The PDK used here is IHP SG13G2 with a modified .lib file: the timing, capacitance and power values were changed, while the .lef, .gds and wire RC files are unchanged. All results below are for the modified .lib, and differ from what the original PDK gives.

### src/rtl/melody_sequencer.sv
// Demo note source for pwm_audio: steps a fixed 16-entry melody, driving half-period N and a gate.
// Latency: start registers into LOAD next edge, N/gate change one edge later; no backpressure, stop wins.
module melody_sequencer #(
    parameter int TICK_DIV   = 12000,
    parameter int BEAT_TICKS = 250,
    parameter int GAP_TICKS  = 20
) (
    input  logic       clk,
    input  logic       rst_n,
    input  logic       start,
    input  logic       stop,
    input  logic       loop_en,
    output logic [9:0] N,
    output logic       gate,
    output logic       busy,
    output logic [3:0] step_idx,
    output logic       done
);

    localparam int             PW        = (TICK_DIV > 1) ? $clog2(TICK_DIV) : 1;
    localparam logic [PW-1:0]  PRESC_MAX = PW'(TICK_DIV - 1);
    localparam logic [10:0]    BEAT_T    = 11'(BEAT_TICKS);
    localparam logic [10:0]    GAP_T     = 11'(GAP_TICKS);

    typedef enum logic [2:0] {
        IDLE,
        LOAD,
        PLAY,
        GAP,
        ADV,
        END_CHK
    } state_t;

    // Entry layout {note[2:0], len[2:0]}; len==0 marks the end of the melody.
    function automatic logic [5:0] melody(input logic [3:0] idx);
        logic [5:0] e;
        case (idx)
            4'd0:    e = {3'd1, 3'd1};
            4'd1:    e = {3'd2, 3'd1};
            4'd2:    e = {3'd3, 3'd1};
            4'd3:    e = {3'd4, 3'd2};
            4'd4:    e = {3'd0, 3'd1};
            4'd5:    e = {3'd4, 3'd1};
            4'd6:    e = {3'd3, 3'd1};
            4'd7:    e = {3'd2, 3'd1};
            4'd8:    e = {3'd1, 3'd2};
            default: e = 6'd0;
        endcase
        return e;
    endfunction

    function automatic logic [9:0] period(input logic [2:0] note);
        logic [9:0] p;
        case (note)
            3'd1:    p = 10'd665;
            3'd2:    p = 10'd593;
            3'd3:    p = 10'd498;
            3'd4:    p = 10'd444;
            default: p = 10'd0;
        endcase
        return p;
    endfunction

    state_t        state;
    state_t        state_nxt;
    logic [3:0]    step_nxt;
    logic          load_note;
    logic          done_nxt;
    logic          gate_nxt;
    logic          tick;
    logic          counting;
    logic [PW-1:0] presc;
    logic [10:0]   tick_cnt;
    logic [10:0]   note_ticks;
    logic [10:0]   play_last;
    logic [10:0]   gap_last;
    logic          sounding;
    logic [5:0]    entry;
    logic [2:0]    entry_note;
    logic [2:0]    entry_len;
    logic          entry_sound;

    assign entry       = melody(step_idx);
    assign entry_note  = entry[5:3];
    assign entry_len   = entry[2:0];
    assign entry_sound = (entry_note >= 3'd1) && (entry_note <= 3'd4);

    assign counting  = (state == PLAY) || (state == GAP);
    assign tick      = counting && (presc == PRESC_MAX);
    // Tick indices at which PLAY and GAP end; tick_cnt counts completed ticks from 0.
    assign play_last = note_ticks - GAP_T - 11'd1;
    assign gap_last  = note_ticks - 11'd1;
    assign busy      = (state != IDLE);

    always_comb begin
        state_nxt = state;
        step_nxt  = step_idx;
        load_note = 1'b0;
        done_nxt  = 1'b0;
        case (state)
            IDLE: begin
                if (start) begin
                    state_nxt = LOAD;
                    step_nxt  = 4'd0;
                end
            end
            LOAD: begin
                if (entry_len == 3'd0) begin
                    state_nxt = END_CHK;
                end else begin
                    state_nxt = PLAY;
                    load_note = 1'b1;
                end
            end
            PLAY: begin
                if (tick && (tick_cnt == play_last))
                    state_nxt = GAP;
            end
            GAP: begin
                if (tick && (tick_cnt == gap_last))
                    state_nxt = ADV;
            end
            ADV: begin
                if (step_idx == 4'd15) begin
                    state_nxt = END_CHK;
                end else begin
                    state_nxt = LOAD;
                    step_nxt  = step_idx + 4'd1;
                end
            end
            END_CHK: begin
                step_nxt = 4'd0;
                if (loop_en) begin
                    state_nxt = LOAD;
                end else begin
                    state_nxt = IDLE;
                    done_nxt  = 1'b1;
                end
            end
            default: begin
                state_nxt = IDLE;
                step_nxt  = 4'd0;
            end
        endcase

        if (stop) begin
            state_nxt = IDLE;
            step_nxt  = 4'd0;
            load_note = 1'b0;
            done_nxt  = 1'b0;
        end

        gate_nxt = (state_nxt == PLAY) && (load_note ? entry_sound : sounding);
    end

    always_ff @(posedge clk or negedge rst_n) begin
        if (!rst_n) begin
            state    <= IDLE;
            step_idx <= 4'd0;
            gate     <= 1'b0;
            done     <= 1'b0;
        end else begin
            state    <= state_nxt;
            step_idx <= step_nxt;
            gate     <= gate_nxt;
            done     <= done_nxt;
        end
    end

    always_ff @(posedge clk or negedge rst_n) begin
        if (!rst_n) begin
            presc    <= '0;
            tick_cnt <= 11'd0;
        end else if (!counting) begin
            presc    <= '0;
            tick_cnt <= 11'd0;
        end else begin
            presc <= (presc == PRESC_MAX) ? '0 : presc + PW'(1);
            if (tick)
                tick_cnt <= tick_cnt + 11'd1;
        end
    end

    // A rest keeps the previous N so pwm_audio sees no spurious period change.
    always_ff @(posedge clk or negedge rst_n) begin
        if (!rst_n) begin
            N          <= 10'd0;
            note_ticks <= 11'd0;
            sounding   <= 1'b0;
        end else if (load_note) begin
            note_ticks <= 11'(entry_len) * BEAT_T;
            sounding   <= entry_sound;
            if (entry_sound)
                N <= period(entry_note);
        end
    end

endmodule

### config.mk
export PLATFORM = ihp-sg13g2
export DESIGN_NAME = melody_sequencer
export DESIGN_NICKNAME = d
export VERILOG_FILES = /design/src/rtl/melody_sequencer.sv
export SDC_FILE = /design/constraint.sdc
export NUM_CORES = 1
export LEC_CHECK = 0
export ABC_AREA = 1
export BUFFER_PORTS_ARGS = -buffer_cell sg13g2_buf_2
export CAP_MARGIN = 20
export CORE_ASPECT_RATIO = 0.9
export CORE_MARGIN = 20
export CORE_UTILIZATION = 45
export CTS_CLUSTER_SIZE = 7
export DETAILED_ROUTE_END_ITERATION = 10
export LIB_FILES = /design/modified/sg13g2_stdcell_typ_1p20V_25C.lib
export RECOVER_POWER = 50
export SYNTH_ARGS = -nofsm -noshare
export SYNTH_HDL_FRONTEND = slang
export SYNTH_SLANG_ARGS = --single-unit
### constraint.sdc
create_clock -name clk -period 1.8 [get_ports clk]
set_input_delay 0.18 -clock clk [delete_from_list [all_inputs] [get_ports clk]]
set_output_delay 0.18 -clock clk [all_outputs]
set_load 0.01 [all_outputs]
### ihp-sg13g2_excerpts/config.mk
# Some lines of ihp-sg13g2/config.mk
# A value set with ?= is a default, which the design's own settings replace.
export DONT_USE_CELLS += \
sg13g2_lgcp_1 \
sg13g2_sighold \
sg13g2_slgcp_1 \
sg13g2_dfrbp_2
export CORE_MARGIN ?= 17.5
export PLACE_DENSITY ?= 0.65
export MIN_ROUTING_LAYER    ?= Metal2
export MAX_ROUTING_LAYER    ?= Metal5
### ihp-sg13g2_excerpts/tech.lef
# Some lines of ihp-sg13g2/lef/sg13g2_tech.lef
LAYER Metal1
  TYPE ROUTING ;
  DIRECTION HORIZONTAL ;
  PITCH 0.42 ;
  WIDTH 0.16 ;
END Metal1
LAYER Metal2
  TYPE ROUTING ;
  DIRECTION VERTICAL ;
  PITCH 0.48 ;
  WIDTH 0.20 ;
END Metal2
LAYER Metal3
  TYPE ROUTING ;
  DIRECTION HORIZONTAL ;
  PITCH 0.42 ;
  WIDTH 0.20 ;
END Metal3
LAYER Metal4
  TYPE ROUTING ;
  DIRECTION VERTICAL ;
  PITCH 0.48 ;
  WIDTH 0.20 ;
END Metal4
LAYER Metal5
  TYPE ROUTING ;
  DIRECTION HORIZONTAL ;
  PITCH 0.42 ;
  WIDTH 0.20 ;
END Metal5
# Some lines of ihp-sg13g2/lef/sg13g2_stdcell.lef
SITE CoreSite
  CLASS CORE ;
  SIZE 0.48 BY 3.78 ;
END CoreSite
### ihp-sg13g2_excerpts/setRC.tcl
# Some lines of ihp-sg13g2/setRC.tcl
# Resistance in kohm and capacitance in pF, per um of wire. Final timing uses extracted values instead.
set_layer_rc -layer Metal2 -resistance 2.53519E-03 -capacitance 1.69121E-04
set_layer_rc -layer Metal3 -resistance 1.54329E-03 -capacitance 1.82832E-04
set_layer_rc -layer Metal4 -resistance 6.31424E-04 -capacitance 1.66454E-04
set_layer_rc -layer Metal5 -resistance 6.84051E-04 -capacitance 8.57431E-05
set_wire_rc -signal -resistance 2.07259E-03 -capacitance 1.73072E-04
set_wire_rc -clock -resistance 2.48603E-03 -capacitance 1.44812E-04
### ihp-sg13g2_excerpts/modified/cells.lib
/* modified .lib (not the original values) */
/* An excerpt, not the whole library; the values are the modified ones that the flow read. It holds,
   for a selection of cell families, the type with the most total area after synthesis (run 1). Some
   cells of the worst setup path after synthesis (run 1) are included. Delay tables are given for
   some arcs of that path, cut to the rows and columns near its slews and loads. Where several
   tables fit an arc's edges, the slowest sets its delay; tables that set no delay on this path are
   left out. The other tables are samples, cut to their first index points. Everything else is left
   out. */
/* /design/modified/sg13g2_stdcell_typ_1p20V_25C.lib (modified) */
library (sg13g2_stdcell_typ_1p20V_25C) {
  delay_model : table_lookup;
  capacitive_load_unit (1,pf);
  leakage_power_unit : "1pW";
  time_unit : "1ns";
  voltage_unit : "1V";
  input_threshold_pct_fall : 50;
  input_threshold_pct_rise : 50;
  nom_voltage : 1.2;
  output_threshold_pct_fall : 50;
  output_threshold_pct_rise : 50;
  slew_lower_threshold_pct_fall : 20;
  slew_lower_threshold_pct_rise : 20;
  slew_upper_threshold_pct_fall : 80;
  slew_upper_threshold_pct_rise : 80;
  power_lut_template (POWER_7x7ds1) {
    variable_1 : input_transition_time;
    variable_2 : total_output_net_capacitance;
  }
  lu_table_template (TIMING_DELAY_7x7ds1) {
    variable_1 : input_net_transition;
    variable_2 : total_output_net_capacitance;
  }
  power_lut_template (passive_POWER_7x1ds1) {
    variable_1 : input_transition_time;
  }
  cell (sg13g2_a21oi_1) {
    area : 9.072;
    cell_leakage_power : 123.635;
    pin (Y) {
      direction : "output";
      function : "!((A1*A2)+B1)";
      timing () {
        related_pin : "A1";
        timing_sense : negative_unate;
        timing_type : combinational;
        cell_rise (TIMING_DELAY_7x7ds1) {
          index_1 ("0.0186, 0.0966, 0.174");
          index_2 ("0.001, 0.0234, 0.039");
          values ( \
            "0.0539467, 0.205508, 0.309046", \
            "0.083545, 0.242836, 0.346862", \
            "0.0997471, 0.27422, 0.379569" \
          );
        }
      }
    }
    pin (A1) {
      direction : "input";
      capacitance : 0.00271253;
    }
    pin (A2) {
      direction : "input";
      capacitance : 0.00274454;
    }
    pin (B1) {
      direction : "input";
      capacitance : 0.00259046;
    }
  }
  cell (sg13g2_and3_1) {
    area : 12.7008;
    cell_leakage_power : 167.195;
    pin (X) {
      direction : "output";
      function : "(A*B*C)";
      timing () {
        related_pin : "A";
        timing_sense : positive_unate;
        timing_type : combinational;
        cell_rise (TIMING_DELAY_7x7ds1) {
          index_1 ("0.0186, 0.0966");
          index_2 ("0.001, 0.0234, 0.039");
          values ( \
            "0.0907994, 0.167163, 0.211566", \
            "0.122917, 0.199796, 0.24449" \
          );
        }
      }
    }
    pin (A) {
      direction : "input";
      capacitance : 0.00215536;
    }
    pin (B) {
      direction : "input";
      capacitance : 0.00213725;
    }
    pin (C) {
      direction : "input";
      capacitance : 0.00214411;
    }
  }
  cell (sg13g2_buf_4) {
    area : 14.5152;
    cell_leakage_power : 414.945;
    pin (X) {
      direction : "output";
      function : "A";
      timing () {
        related_pin : "A";
        timing_sense : positive_unate;
        timing_type : combinational;
        cell_fall (TIMING_DELAY_7x7ds1) {
          index_1 ("0.0186, 0.0966, 0.174");
          index_2 ("0.001, 0.0936, 0.156");
          values ( \
            "0.0643179, 0.130445, 0.166921", \
            "0.10284, 0.170007, 0.206644", \
            "0.128261, 0.197576, 0.23418" \
          );
        }
      }
    }
    pin (A) {
      direction : "input";
      capacitance : 0.00266555;
    }
  }
  cell (sg13g2_dfrbpq_1) {
    area : 48.9888;
    cell_leakage_power : 403.308;
    pin (Q) {
      direction : "output";
      function : "IQ";
      timing () {
        related_pin : "CLK";
        timing_sense : non_unate;
        timing_type : rising_edge;
        cell_fall (TIMING_DELAY_7x7ds1) {
          index_1 ("0.0186, 0.0966");
          index_2 ("0.0234, 0.039");
          values ( \
            "0.140109, 0.1633", \
            "0.165392, 0.188674" \
          );
        }
      }
    }
    pin (CLK) {
      direction : "input";
      capacitance : 0.00288047;
      internal_power () {
        rise_power (passive_POWER_7x1ds1) {
          index_1 ("0.0186, 0.0966, 0.174");
          values ( \
            "0.0106049, 0.0102341, 0.0102594" \
          );
        }
      }
    }
    pin (D) {
      direction : "input";
      capacitance : 0.0014764;
    }
    pin (RESET_B) {
      direction : "input";
      capacitance : 0.00529013;
    }
    ff (IQ,IQN) {
      clear : "RESET_B'";
      clocked_on : "CLK";
      next_state : "D";
    }
  }
  cell (sg13g2_inv_1) {
    area : 5.4432;
    cell_leakage_power : 52.9227;
    pin (Y) {
      direction : "output";
      function : "!(A)";
    }
    pin (A) {
      direction : "input";
      capacitance : 0.00289612;
    }
  }
  cell (sg13g2_inv_2) {
    area : 7.2576;
    pin (Y) {
      direction : "output";
      function : "!(A)";
      timing () {
        related_pin : "A";
        timing_sense : negative_unate;
        timing_type : combinational;
        cell_rise (TIMING_DELAY_7x7ds1) {
          index_1 ("0.0186, 0.0966");
          index_2 ("0.001, 0.0468, 0.078");
          values ( \
            "0.0198488, 0.0935753, 0.141579", \
            "0.0373665, 0.140655, 0.190584" \
          );
        }
      }
    }
    pin (A) {
      direction : "input";
      capacitance : 0.00573163;
    }
  }
  cell (sg13g2_nand2_1) {
    area : 7.2576;
    cell_leakage_power : 87.7452;
    pin (Y) {
      direction : "output";
      function : "!(A*B)";
      internal_power () {
        related_pin : "B";
        rise_power (POWER_7x7ds1) {
          index_1 ("0.0186, 0.0966, 0.174");
          index_2 ("0.001, 0.0234, 0.039");
          values ( \
            "0.00268541, 0.00288852, 0.00285454", \
            "0.0024754, 0.00270112, 0.00270827", \
            "0.00263556, 0.00261622, 0.00266731" \
          );
        }
      }
    }
    pin (A) {
      direction : "input";
      capacitance : 0.00210673;
    }
    pin (B) {
      direction : "input";
      capacitance : 0.00217403;
    }
  }
  cell (sg13g2_nand2_2) {
    area : 10.8864;
    pin (Y) {
      direction : "output";
      function : "!(A*B)";
      timing () {
        related_pin : "B";
        timing_sense : negative_unate;
        timing_type : combinational;
        cell_fall (TIMING_DELAY_7x7ds1) {
          index_1 ("0.0186, 0.0966");
          index_2 ("0.001, 0.0468, 0.078");
          values ( \
            "0.0271672, 0.10788, 0.161738", \
            "0.046458, 0.137824, 0.192262" \
          );
        }
      }
    }
    pin (A) {
      direction : "input";
      capacitance : 0.00408188;
    }
    pin (B) {
      direction : "input";
      capacitance : 0.00417058;
    }
  }
  cell (sg13g2_nor2_1) {
    area : 7.2576;
    cell_leakage_power : 68.8265;
    pin (Y) {
      direction : "output";
      function : "!(A+B)";
      timing () {
        related_pin : "B";
        timing_sense : negative_unate;
        timing_type : combinational;
        cell_rise (TIMING_DELAY_7x7ds1) {
          index_1 ("0.0186, 0.0966");
          index_2 ("0.001, 0.0234");
          values ( \
            "0.030836, 0.146059", \
            "0.0507369, 0.176774" \
          );
        }
      }
      internal_power () {
        related_pin : "B";
        rise_power (POWER_7x7ds1) {
          index_1 ("0.0186, 0.0966, 0.174");
          index_2 ("0.001, 0.0234");
          values ( \
            "0.00225438, 0.00267604", \
            "0.00217019, 0.00242041", \
            "0.00232571, 0.00239808" \
          );
        }
      }
    }
    pin (A) {
      direction : "input";
      capacitance : 0.00261498;
    }
    pin (B) {
      direction : "input";
      capacitance : 0.00251039;
    }
  }
  cell (sg13g2_o21ai_1) {
    area : 9.072;
    cell_leakage_power : 94.98;
    pin (Y) {
      direction : "output";
      function : "!((A1+A2)*B1)";
      timing () {
        related_pin : "B1";
        timing_sense : negative_unate;
        timing_type : combinational;
        when : "(!A1 * A2)";
        cell_fall (TIMING_DELAY_7x7ds1) {
          index_1 ("0.0186, 0.0966");
          index_2 ("0.001, 0.0234");
          values ( \
            "0.0341964, 0.140472", \
            "0.0574769, 0.184694" \
          );
        }
      }
    }
    pin (A1) {
      direction : "input";
      capacitance : 0.0023938;
    }
    pin (A2) {
      direction : "input";
      capacitance : 0.00237183;
    }
    pin (B1) {
      direction : "input";
      capacitance : 0.00227884;
    }
  }
  cell (sg13g2_xnor2_1) {
    area : 14.5152;
    cell_leakage_power : 204.505;
    pin (Y) {
      direction : "output";
      function : "!(A^B)";
      timing () {
        related_pin : "A";
        timing_sense : non_unate;
        timing_type : combinational;
        cell_rise (TIMING_DELAY_7x7ds1) {
          index_1 ("0.0186, 0.0966, 0.174");
          index_2 ("0.001, 0.0234");
          values ( \
            "0.0369893, 0.126762", \
            "0.0557177, 0.148636", \
            "0.0673521, 0.16753" \
          );
        }
      }
    }
    pin (A) {
      direction : "input";
      capacitance : 0.00567801;
    }
    pin (B) {
      direction : "input";
      capacitance : 0.00513919;
    }
  }
}
Results with the modified .lib:
Use of the excerpt's cells after synthesis (run 1)
{"lib_cell": "dfrbpq_1", "n": 46, "total_area_um2": 2253.5}
{"lib_cell": "nand2_1", "n": 62, "total_area_um2": 450.0}
{"lib_cell": "nor2_1", "n": 46, "total_area_um2": 333.8}
{"lib_cell": "inv_1", "n": 47, "total_area_um2": 255.8}
{"lib_cell": "o21ai_1", "n": 23, "total_area_um2": 208.7}
{"lib_cell": "xnor2_1", "n": 12, "total_area_um2": 174.2}
{"lib_cell": "buf_4", "n": 3, "total_area_um2": 43.5}
{"lib_cell": "nand2_2", "n": 4, "total_area_um2": 43.5}
{"lib_cell": "a21oi_1", "n": 3, "total_area_um2": 27.2}
{"lib_cell": "inv_2", "n": 3, "total_area_um2": 21.8}
{"lib_cell": "and3_1", "n": 1, "total_area_um2": 12.7}
{"lib_cell": "types not in the excerpt (17)", "n": 90, "total_area_um2": 892.6}
{"lib_cell": "total", "n": 340, "total_area_um2": 4717.4}

Cell delays on the worst setup path before layout (run 1)
OpenSTA, ideal clock, no wires.
{"block": "synth_path_start", "path_type": "reg-to-reg", "launch_clk_at_ns": 0.0000}
{"lib_cell": "dfrbpq_1", "pins": "CLK to Q", "edge_in_out": "rise to fall", "in_slew_ns": 0.0000, "load_pF": 0.0273, "arc_delay_ns": 0.1398}
{"lib_cell": "nor2_1", "pins": "B to Y", "edge_in_out": "fall to rise", "in_slew_ns": 0.0604, "load_pF": 0.0076, "arc_delay_ns": 0.0769}
{"lib_cell": "nand2_1", "pins": "A to Y", "edge_in_out": "rise to fall", "in_slew_ns": 0.0753, "load_pF": 0.0049, "arc_delay_ns": 0.0531}
{"lib_cell": "nand2_1", "pins": "A to Y", "edge_in_out": "fall to rise", "in_slew_ns": 0.0407, "load_pF": 0.0068, "arc_delay_ns": 0.0381}
{"lib_cell": "nand3_1", "pins": "A to Y", "edge_in_out": "rise to fall", "in_slew_ns": 0.0385, "load_pF": 0.0026, "arc_delay_ns": 0.0487}
{"lib_cell": "buf_4", "pins": "A to X", "edge_in_out": "fall to fall", "in_slew_ns": 0.0402, "load_pF": 0.0198, "arc_delay_ns": 0.0885}
{"lib_cell": "inv_2", "pins": "A to Y", "edge_in_out": "fall to rise", "in_slew_ns": 0.0316, "load_pF": 0.0066, "arc_delay_ns": 0.0325}
{"lib_cell": "nand2_2", "pins": "B to Y", "edge_in_out": "rise to fall", "in_slew_ns": 0.0261, "load_pF": 0.0280, "arc_delay_ns": 0.0772}
{"lib_cell": "inv_4", "pins": "A to Y", "edge_in_out": "fall to rise", "in_slew_ns": 0.0773, "load_pF": 0.0122, "arc_delay_ns": 0.0424}
{"lib_cell": "o21ai_1", "pins": "B1 to Y", "edge_in_out": "rise to fall", "in_slew_ns": 0.0338, "load_pF": 0.0043, "arc_delay_ns": 0.0550}
{"lib_cell": "o21ai_1", "pins": "B1 to Y", "edge_in_out": "fall to rise", "in_slew_ns": 0.0514, "load_pF": 0.0015, "arc_delay_ns": 0.0426}
{"block": "synth_capture", "arrival_time_ns": 0.6945, "t_required_ns": 1.7140, "setup_slack_ns": 1.0195}

Results with the modified .lib:
==> impl_results.md, run 1 <==
* Outcome: completed
* Vias at roughly 2200
* Worst EP required at 1.94 ns
* DRC at 0
* Aggregate global routing overflow at 0
* Hold buffer count at CTS at 0
* Avg WL per Cell at between 20 and 25 µm
* I/O Buffers at 21
* Startpoint Class: register
* R2R cell count at 10
* Crit path time final at 1.18 ns
* Worst slew margin relative to its limit at 90.3%
* Die Wd at 148 µm
* Max Root-Sink Buffers at 2
* CTS tree: done
* First-pass GRT wire length at roughly 13000 µm
* Worst vdd ir at 3220 µV
* Critical path class: register to register
* Antenna violations before repair at 0
* Largest area contributor in the netlist: dfrbpq_1
* Post-synth top area share at 47.8%
* Final ANT Viol Nets at 0
* Vias per inst at 5.78
* Root Driver: buf_4
* Pins over their fanout limit at 0
* Worst-Skew Late Latency at 0.23 ns
* GPL Wtd Cong at 0.486
* # fillers at 602
* Drt first pass iters at 4
* Area contributors post-synth: dfrbpq_1 (48%), nand2_1 (9.5%), nor2_1 (7.1%)
* DP HPWL at 6240 µm
* Reg2reg start: state[2]$_DFF_PN0_
* GRT Overall Usage at 5.71%
* Die area at 20300 µm²
* Clk sink count at between 40 and 50
* Pin count of the biggest net entering global routing at 9
* N_diodes at 0
* Most frequent cells after synthesis: nand2_1 (62), inv_1 (47), dfrbpq_1 (46), nor2_1 (46), nand3_1 (25)
* Critical Path AT at around 1.3 ns
* H-tree levels at 3
* Syn nets at 345
* Reg2reg setup slack at 0.62 ns
* Layout Nets at 379
* Final setup fails at 0
* Fin. Hold Viols at 0
* Kind of end point of the critical path: register
* CTS Buf Count at 9
* Max-cap check violation count at 0
* Share of cells above drive strength 1 at 8.29%
* Delay-heaviest family, CP: simple AND/OR/NAND/NOR gates
* Setup TNS at 0 ns
* Top-count cell post-synth: nand2_1
* Post-synth cell types at 28
* WL final at 7920 µm
* Starting Density at 48.4%
* Crit path cell chain: inv_1, nand2_1, buf_1, inv_1, nand3_1, nor2_1, nand2_1, nand2_1, nand3_1, nor2_1
* Largest stage delay on the critical path at 0.20 ns
* Synth Flop Type: dfrbpq_1
* Initial detailed-routing violation count at 95
* Yosys reg bits at 46
* Die Ht at 137 µm
* LEAKAGE at 275 nW
* Hold EP: done$_DFF_PN0_
* I/O pin count at 22
* CP max FO at 8
* Clk pwr share at 20.6%
* Slowest CP cell: buf_1
* Crit Reg-Reg Endpoint: gate$_DFF_PN0_
* Total power at between 2 and 2.5 mW
* Register share of total power at 68.0%
* Fin crit share at 65.6%
* Cell mode on critical path: nand2_1
* Logic pwr share at 11.5%
* Clock slew at reported path FFs at 0.05 ns
* Pwr/cell area at 415 nW/µm²
* Area grow syn2layout at 6.00%
* Clock skew at 0.00484 ns
* Slew Limit Fails at 0
* Worst-margin pin slew at 0.243 ns
* Worst min path class: input port to register
* Post-Syn Instances at 340
* Max frequency at 0.847 GHz
* RSZ-0062 raised after global routing: false
* Switching share of power at 18.0%
* Synthesized area per cell at about 14 µm²
* NetSw at 0.374 mW
* Postcts setup bufs at 0
* Hold Crit Start: loop_en
* Tap cells at 0
* Hold depth at 2
* Resize count post-CTS at 0
* Critical path buffers and inverters at 3
* Post-Syn Area at 4720 µm²
* Vias in the first global route at 2247
* Sequential-to-total area share from yosys stat at between 40% and 50%
* YS warnings at 1
* Core ar. at 9750 µm²
* P_int at 1.70 mW
* Num rows at 24
## registers in the layout, summed over array words and instances, names as in the netlist, 3 cells and up
signal and cells:
presc 14, N 8, tick_cnt 11, step_idx 4, note_ticks 3, state 3
## power by group through the flow
stage | logic (mW) | registers, mW | clock network (mW)
after global routing | 0.263 | 1.41 | 0.473
after detailed placement | 0.247 | 1.43 | 0
after CTS | 0.249 | 1.41 | 0.436
after global placement | 0.245 | 1.43 | 0
final | 0.238 | 1.41 | 0.427
after floorplan | 0.192 | 1.42 | 0
## logic make-up after synthesis
group,after synthesis,share of synthesized area [%]
flip-flops,46,47.8
AND/OR/NAND/NOR,190,33.5
XOR/XNOR,15,4.62
AO/OA/AOI/OAI,29,5.77
buffers and inverters,60,8.35
## layout make-up
| cell class | count | area (µm²) | share of cell area, % |
|---|---|---|---|
| Sequential cell | 46 | 2250 | 45.1 |
| Timing Repair Buffer | 32 | 247 | 4.93 |
| Inverter | 51 | 288 | 5.77 |
| Clock inverter | 2 | 10.9 | 0.218 |
| Multi-Input combinational cell | 234 | 2070 | 41.4 |
| Clock buffer | 9 | 131 | 2.61 |
## routing by layer
layer	up-vias	track usage (%)	wire length, µm	share of wire (%)
Metal3	30	10.4	4030	51
Metal4	4	0	85	1.1
Metal5	-	0	12	0.15
Metal2	952	12.6	3790	48
Metal1	1175	-	-	-
## through the flow
stage / utilization [%] / hold WS, ns / area, µm² / worst slack [ns] / std cells
floorplan: - / 0.167 / 4720 / 1.02 / 340
global placement: 50.1 / 0.176 / 4880 / 0.635 / 363
detailed placement: 50.1 / 0.178 / 4880 / 0.622 / 363
CTS: 51.5 / 0.0428 / 5020 / 0.609 / 374
global route: 51.3 / 0.0272 / 5000 / 0.472 / 374
finish: 51.3 / 0.0546 / 5000 / 0.620 / 374
## cell usage in the layout, fill, tap and decap left out, types with 2 or more instances in the layout
cell      count
a21o_1        2
a21oi_1       3
buf_1        24
buf_2         8
buf_4         9
dfrbpq_1     46
inv_1        49
inv_2         3
nand2_1      62
nand2_2       4
nand2b_1      9
nand3_1      25
nand4_1       3
nor2_1       46
nor2_2        2
nor2b_1      10
nor3_1       21
nor3_2        3
nor4_1        2
o21ai_1      23
xnor2_1      12
xor2_1        3
## worst max path at each step
| stage | slack [ns] | cells after the start | startpoint | endpoint |
|---|---|---|---|---|
| finish | 0.62 | 10 | state[2]$_DFF_PN0_ | gate$_DFF_PN0_ |
| global route | 0.47 | 10 | state[2]$_DFF_PN0_ | gate$_DFF_PN0_ |
| CTS | 0.61 | 10 | state[2]$_DFF_PN0_ | gate$_DFF_PN0_ |
| detailed placement | 0.62 | 10 | state[2]$_DFF_PN0_ | gate$_DFF_PN0_ |
| global placement | 0.63 | 10 | state[2]$_DFF_PN0_ | gate$_DFF_PN0_ |
| floorplan | 1.02 | 10 | step_idx[1]$_DFFE_PN0P_ | N[3]$_DFFE_PN0P_ |
Power figures use the tool's default switching activity.
==> run 2: changes to the inputs <==
- PLACE_DENSITY: not set -> 0.67
- clock period: 1.8 -> 1 ns (I/O delays scaled with it)
Results with the modified .lib:
==> impl_results.md, run 2 (synthesis gave the netlist of run 1 again) <==
* # fillers at 586
* Fin. Hold Viols at 0
* Pins over their fanout limit at 0
* I/O Buffers at 21
* DP HPWL at about 6400 µm
* Layout Nets at 400
* Outcome: completed
* Area grow syn2layout at 10.3%
* Avg WL per Cell at 20.8 µm
* Worst-margin pin slew at 0.248 ns
* Pwr/cell area at 722 nW/µm²
* Initial detailed-routing violation count at 88
* Vias per inst at around 5.7
* Slew Limit Fails at 0
* RSZ-0062 raised after global routing: false
* Clock skew at 0.00778 ns
* I/O pin count at 22
* GRT Overall Usage at 5.71%
* Crit path time final at 0.937 ns
* Worst-Skew Late Latency at 0.23 ns
* Max Root-Sink Buffers at 2
* Die Wd at 148 µm
* Die Ht at 137 µm
* Startpoint Class: input port
* Starting Density at 48.4%
* Fin crit share at a little over nine tenths
* Clk sink count at 46
* Max reg flops at 14
* Critical Path AT at 1.09 ns
* Vias at 2269
* Aggregate global routing overflow at 0
* CTS tree: done
* Num rows at 24
* H-tree levels at 3
* Kind of end point of the critical path: register
* Share of cells above drive strength 1 at 10.9%
* Root Driver: buf_4
* Pin count of the biggest net entering global routing at 9
* Worst vdd ir at roughly 6500 µV
* Antenna violations before repair at 0
* Placed cells at 373
* Setup TNS at 0 ns
* Most frequent cells in the layout: nand2_1 (61), inv_1 (48), nor2_1 (46)
* R2R cell count at 7
* WL final at 8210 µm
* Biggest registers after layout: presc (14), tick_cnt (11), N (8)
* Fin cells at 395
* Crit Reg-Reg Endpoint: note_ticks[3]$_DFFE_PN0P_
* CP max FO at 4
* GPL Wtd Cong at 0.476
* Reg2reg start: step_idx[0]$_DFFE_PN0P_
* Final ANT Viol Nets at 0
* Vias in the first global route at 2315
* Die area at between 20000 and 25000 µm²
* Worst slew margin relative to its limit at 90.1%
* DRC at 0
* LEAKAGE at 269 nW
* Max-cap check violation count at 0
* Critical path class: input port to register
* Worst EP required at around 1.2 ns
* Reg2reg setup slack at around 0.10 ns
* Max frequency at 1.07 GHz
* Clock slew at reported path FFs at 0.05 ns
* N_diodes at 0
* Worst min path class: input port to async pin
* Final setup fails at 0
* CTS Buf Count at 9
* Tap cells at 0
* Largest register by flop count: presc
* Drt first pass iters at 4
* First-pass GRT wire length at between 10000 and 15000 µm
* Core ar. at ~10000 µm²
* Leading cell type in the layout, fill and taps excluded: nand2_1
[run 2: cell types whose count changed in the layout (fill, tap and decap cells not counted)]
cell,change
buf_1,+10
dlygate4sd3_1,+3
inv_1,-1
inv_2,+1
nand2_1,-1
dfrbpq_1,-2
nand2_2,+1
dfrbpq_2,+2
buf_2,+8
[run 2: worst max path at each step]
| stage | cells after the start | slack, ns | end | from |
|---|---|---|---|---|
| 2_1_floorplan | 10 | 0.22 | N[3]$_DFFE_PN0P_ | step_idx[1]$_DFFE_PN0P_ |
| 6_report | 7 | 0.06 | note_ticks[3]$_DFFE_PN0P_ | stop |
| 3_3_place_gp | 8 | 0.08 | tick_cnt[4]$_DFFE_PN0P_ | presc[2]$_DFF_PN0_ |
| 5_1_grt | 9 | 0.0003 | gate$_DFF_PN0_ | note_ticks[3]$_DFFE_PN0P_ |
| 4_1_cts | 9 | 0.07 | N[3]$_DFFE_PN0P_ | stop |
| 3_5_place_dp | 8 | 0.09 | tick_cnt[4]$_DFFE_PN0P_ | presc[2]$_DFF_PN0_ |
[run 2: power by group]
group          switching, mW  internal (mW)
sequential            0.0564           2.49
combinational          0.218          0.228
clock                  0.402          0.360
[run 2: what timing repair did]
action,in CTS,in global routing
setup endpoints to repair,0,11
gates resized for setup,0,5
setup buffers,0,8
hold endpoints to repair,2,0
hold buffers,3,0
[run 2: per-layer routing]
layer | wire (µm) | track usage, %
Metal2 | 4090 | 12.6
Metal5 | 0 | 0
Metal4 | 49 | 0
Metal3 | 4070 | 10.4
[run 2: area by class of cell]
cell class                 instances  area, µm²  area share, %
timing repair buffer              53        441           8.47
sequential                        46       2260           43.4
clock inverter                     2       10.9          0.209
multi-input combinational        234       2070           39.9
clock buffer                       9        131           2.51
inverter                          51        290           5.58
[run 2: stage by stage]
| step | area (µm²) | setup WS (ns) | total power [mW] | util [%] | hold slack [ns] |
|---|---|---|---|---|---|
| global placement | 4960 | 0.0839 | 3.02 | 50.9 | 0.177 |
| CTS | 5150 | 0.0697 | 3.78 | 52.8 | 0.0476 |
| floorplan | 4720 | 0.219 | 2.90 | - | 0.141 |
| detailed placement | 4960 | 0.0864 | 3.03 | 50.9 | 0.182 |
| finish | 5200 | 0.0634 | 3.75 | 53.3 | 0.101 |
| global route | 5200 | 0.000342 | 3.89 | 53.3 | 0.109 |
[run 2: critical path: stages]
cell,delay (ns)
dlygate4sd3_1,0.36
buf_2,0.10
inv_1,0.07
nand3_1,0.12
buf_1,0.10
nor3_1,0.12
a21o_1,0.12
==> run 3: changes to the inputs <==
--- a/config.mk
+++ b/config.mk
@@ -11,10 +11,10 @@
 export CORE_ASPECT_RATIO = 0.9
 export CORE_MARGIN = 20
-export CORE_UTILIZATION = 45
+export CORE_UTILIZATION = 30
 export CTS_CLUSTER_SIZE = 7
 export DETAILED_ROUTE_END_ITERATION = 10
 export LIB_FILES = /design/modified/sg13g2_stdcell_typ_1p20V_25C.lib
-export PLACE_DENSITY = 0.67
 export RECOVER_POWER = 50
+export REMOVE_ABC_BUFFERS = 1
 export SYNTH_ARGS = -nofsm -noshare
 export SYNTH_HDL_FRONTEND = slang
==> constraint.sdc (replaced) <==
create_clock -name clk -period 1 [get_ports clk]
set_input_delay 0.1 -clock clk [delete_from_list [all_inputs] [get_ports clk]]
set_output_delay 0.1 -clock clk [all_outputs]
set_load 0.1 [all_outputs]
Results with the modified .lib:
==> impl_results.md, run 3 (synthesis gave the netlist of run 1 again) <==
* CTS Buf Count at 9
* CTS tree: done
* Pins over their fanout limit at 0
* Placed cells at 370
* Vias at 2205
* Clock slew at reported path FFs at 0.06 ns
* Worst EP required at around 1.2 ns
* Fin cells at 391
* R2R cell count at 7
* Tap cells at 0
* Drt first pass iters at 4
* Clk pwr share at between 10% and 20%
* LEAKAGE at 557 nW
* Initial detailed-routing violation count at 105
* Crit path time final at 0.905 ns
* Num rows at 30
* Worst slew margin relative to its limit at 82.7%
* WL final at between 8000 and 9000 µm
* Hold Crit Start: stop
* Register share of total power at between 60% and 70%
* Metal3 Wirelength at between 3000 and 4000 µm
* Final ANT Viol Nets at 0
* Final setup fails at 0
* Final core occ at between 30% and 40%
* Most frequent cells in the layout: nand2_1 (62), inv_1 (48), dfrbpq_1 (46)
* Hold EP: state[2]$_DFF_PN0_
* Reg2reg start: state[0]$_DFF_PN0_
* Max Root-Sink Buffers at 2
* Max reg flops at 14
* Pin count of the biggest net entering global routing at 9
* Share of cells above drive strength 1 at 12.5%
* Reg2reg setup slack at 0.09 ns
* GRT Overall Usage at between 4 and 5%
* Largest register by flop count: presc
* Max frequency at 1.10 GHz
* Switching share of power at 22.4%
* GPL Wtd Cong at 0.461
* Worst min path class: input port to register
* Clk sink count at 46
* First-pass GRT wire length at 13200 µm
* Aggregate global routing overflow at 0
* Worst-Skew Late Latency at 0.23 ns
* Area grow syn2layout at 10.1%
* Worst vdd ir at 8750 µV
* DP HPWL at 6200 µm
* Placed inst area at 4940 µm²
* Max-cap check violation count at 0
* H-tree levels at 3
* Core ar. at 15000 µm²
* Pwr/cell area at 767 nW/µm²
* Startpoint Class: register
* Root Driver: buf_4
* Die Wd at 172 µm
* Hold depth at 4
* Wl on Metal2 at 4140 µm
* Routed wl Metal4 at 77 µm
* N_diodes at 0
* P_int at 3.09 mW
* Leading cell type in the layout, fill and taps excluded: nand2_1
* Critical path class: register to register
* Vias per inst at 5.64
* Worst-margin pin slew at around 0.43 ns
* Logic pwr share at between 10% and 20%
* Layout Nets at 396
* Kind of end point of the critical path: register
* NetSw at 0.893 mW
* Die area at between 20000 and 30000 µm²
* Fin. Hold Viols at 0
* I/O pin count at 22
* I/O Buffers at 21
* Fin crit share at 90.5%
* Biggest registers after layout: presc (14), tick_cnt (11), N (8)
* Starting Density at 31.5%
* Crit Reg-Reg Endpoint: N[6]$_DFFE_PN0P_
* Avg WL per Cell at 20.5 µm
* DRC at 0
* CP max FO at 7
* Outcome: completed
* Slew Limit Fails at 0
* Finished Cell Area at 5190 µm²
* Antenna violations before repair at 0
* Critical Path AT at around 1.1 ns
* # fillers at roughly 1000
* Total power at 3.98 mW
* Clock skew at 0.0111 ns
* Setup TNS at 0 ns
* Vias in the first global route at approximately 2300
* Die Ht at 159 µm
run 3: area by class of cell:
| cell class | count | area [µm²] | share of cell area (%) |
|---|---|---|---|
| Timing Repair Buffer | 49 | 423 | 8.14 |
| Clock inverter | 2 | 10.9 | 0.210 |
| Multi-Input combinational cell | 234 | 2080 | 40.1 |
| Clock buffer | 9 | 131 | 2.52 |
| Inverter | 51 | 290 | 5.59 |
| Sequential cell | 46 | 2250 | 43.4 |
run 3: metrics by stage:
| stage | hold slack [ns] | setup WS, ns |
|---|---|---|
| after detailed placement | 0.179 | 0.0511 |
| final | 0.0923 | 0.0947 |
| after global placement | 0.175 | 0.0465 |
| after CTS | 0.0796 | 0.0326 |
| after global routing | 0.0894 | -0.0189 |
| after floorplan | 0.141 | -0.000213 |
run 3: critical path: stages, from the launching register on:
cell and delay (ns):
dfrbpq_1 0.16, inv_1 0.09, nor3_2 0.08, nand3_1 0.16, inv_2 0.06, nand2_2 0.09
buf_1 0.10, o21ai_1 0.08
run 3: repair_timing:
action                                  in CTS  in global routing
endpoints found under the setup margin       0                 18
hold endpoints to repair                     2                  0
resized for setup                            0                  5
setup buffers                                0                  7
hold buffers                                 3                  0
run 3: how the worst max path moves through the flow:
stage                            start          endpoint  depth (start not counted)
4_1_cts        step_idx[2]$_DFFE_PN0P_  N[3]$_DFFE_PN0P_                          9
3_3_place_gp   step_idx[1]$_DFFE_PN0P_    gate$_DFF_PN0_                          9
5_1_grt        step_idx[1]$_DFFE_PN0P_  N[3]$_DFFE_PN0P_                          9
3_5_place_dp   step_idx[1]$_DFFE_PN0P_  N[3]$_DFFE_PN0P_                          9
6_report            state[0]$_DFF_PN0_  N[6]$_DFFE_PN0P_                          7
2_1_floorplan  step_idx[1]$_DFFE_PN0P_  N[3]$_DFFE_PN0P_                          9
run 3: power groups by stage:
stage	sequential [mW]	clock (mW)	combinational (mW)
after CTS	2.55	0.791	0.662
after floorplan	2.77	0	0.292
after global placement	2.58	0	0.652
after global routing	2.56	0.857	0.712
final	2.55	0.768	0.660
after detailed placement	2.58	0	0.657
run 3: metal layers:
layer	track usage (%)	part of all wire, %	up-vias
Metal5	0	0	-
Metal4	0	0.96	0
Metal3	7.47	47	18
Metal2	9.48	52	979
Metal1	-	-	1208
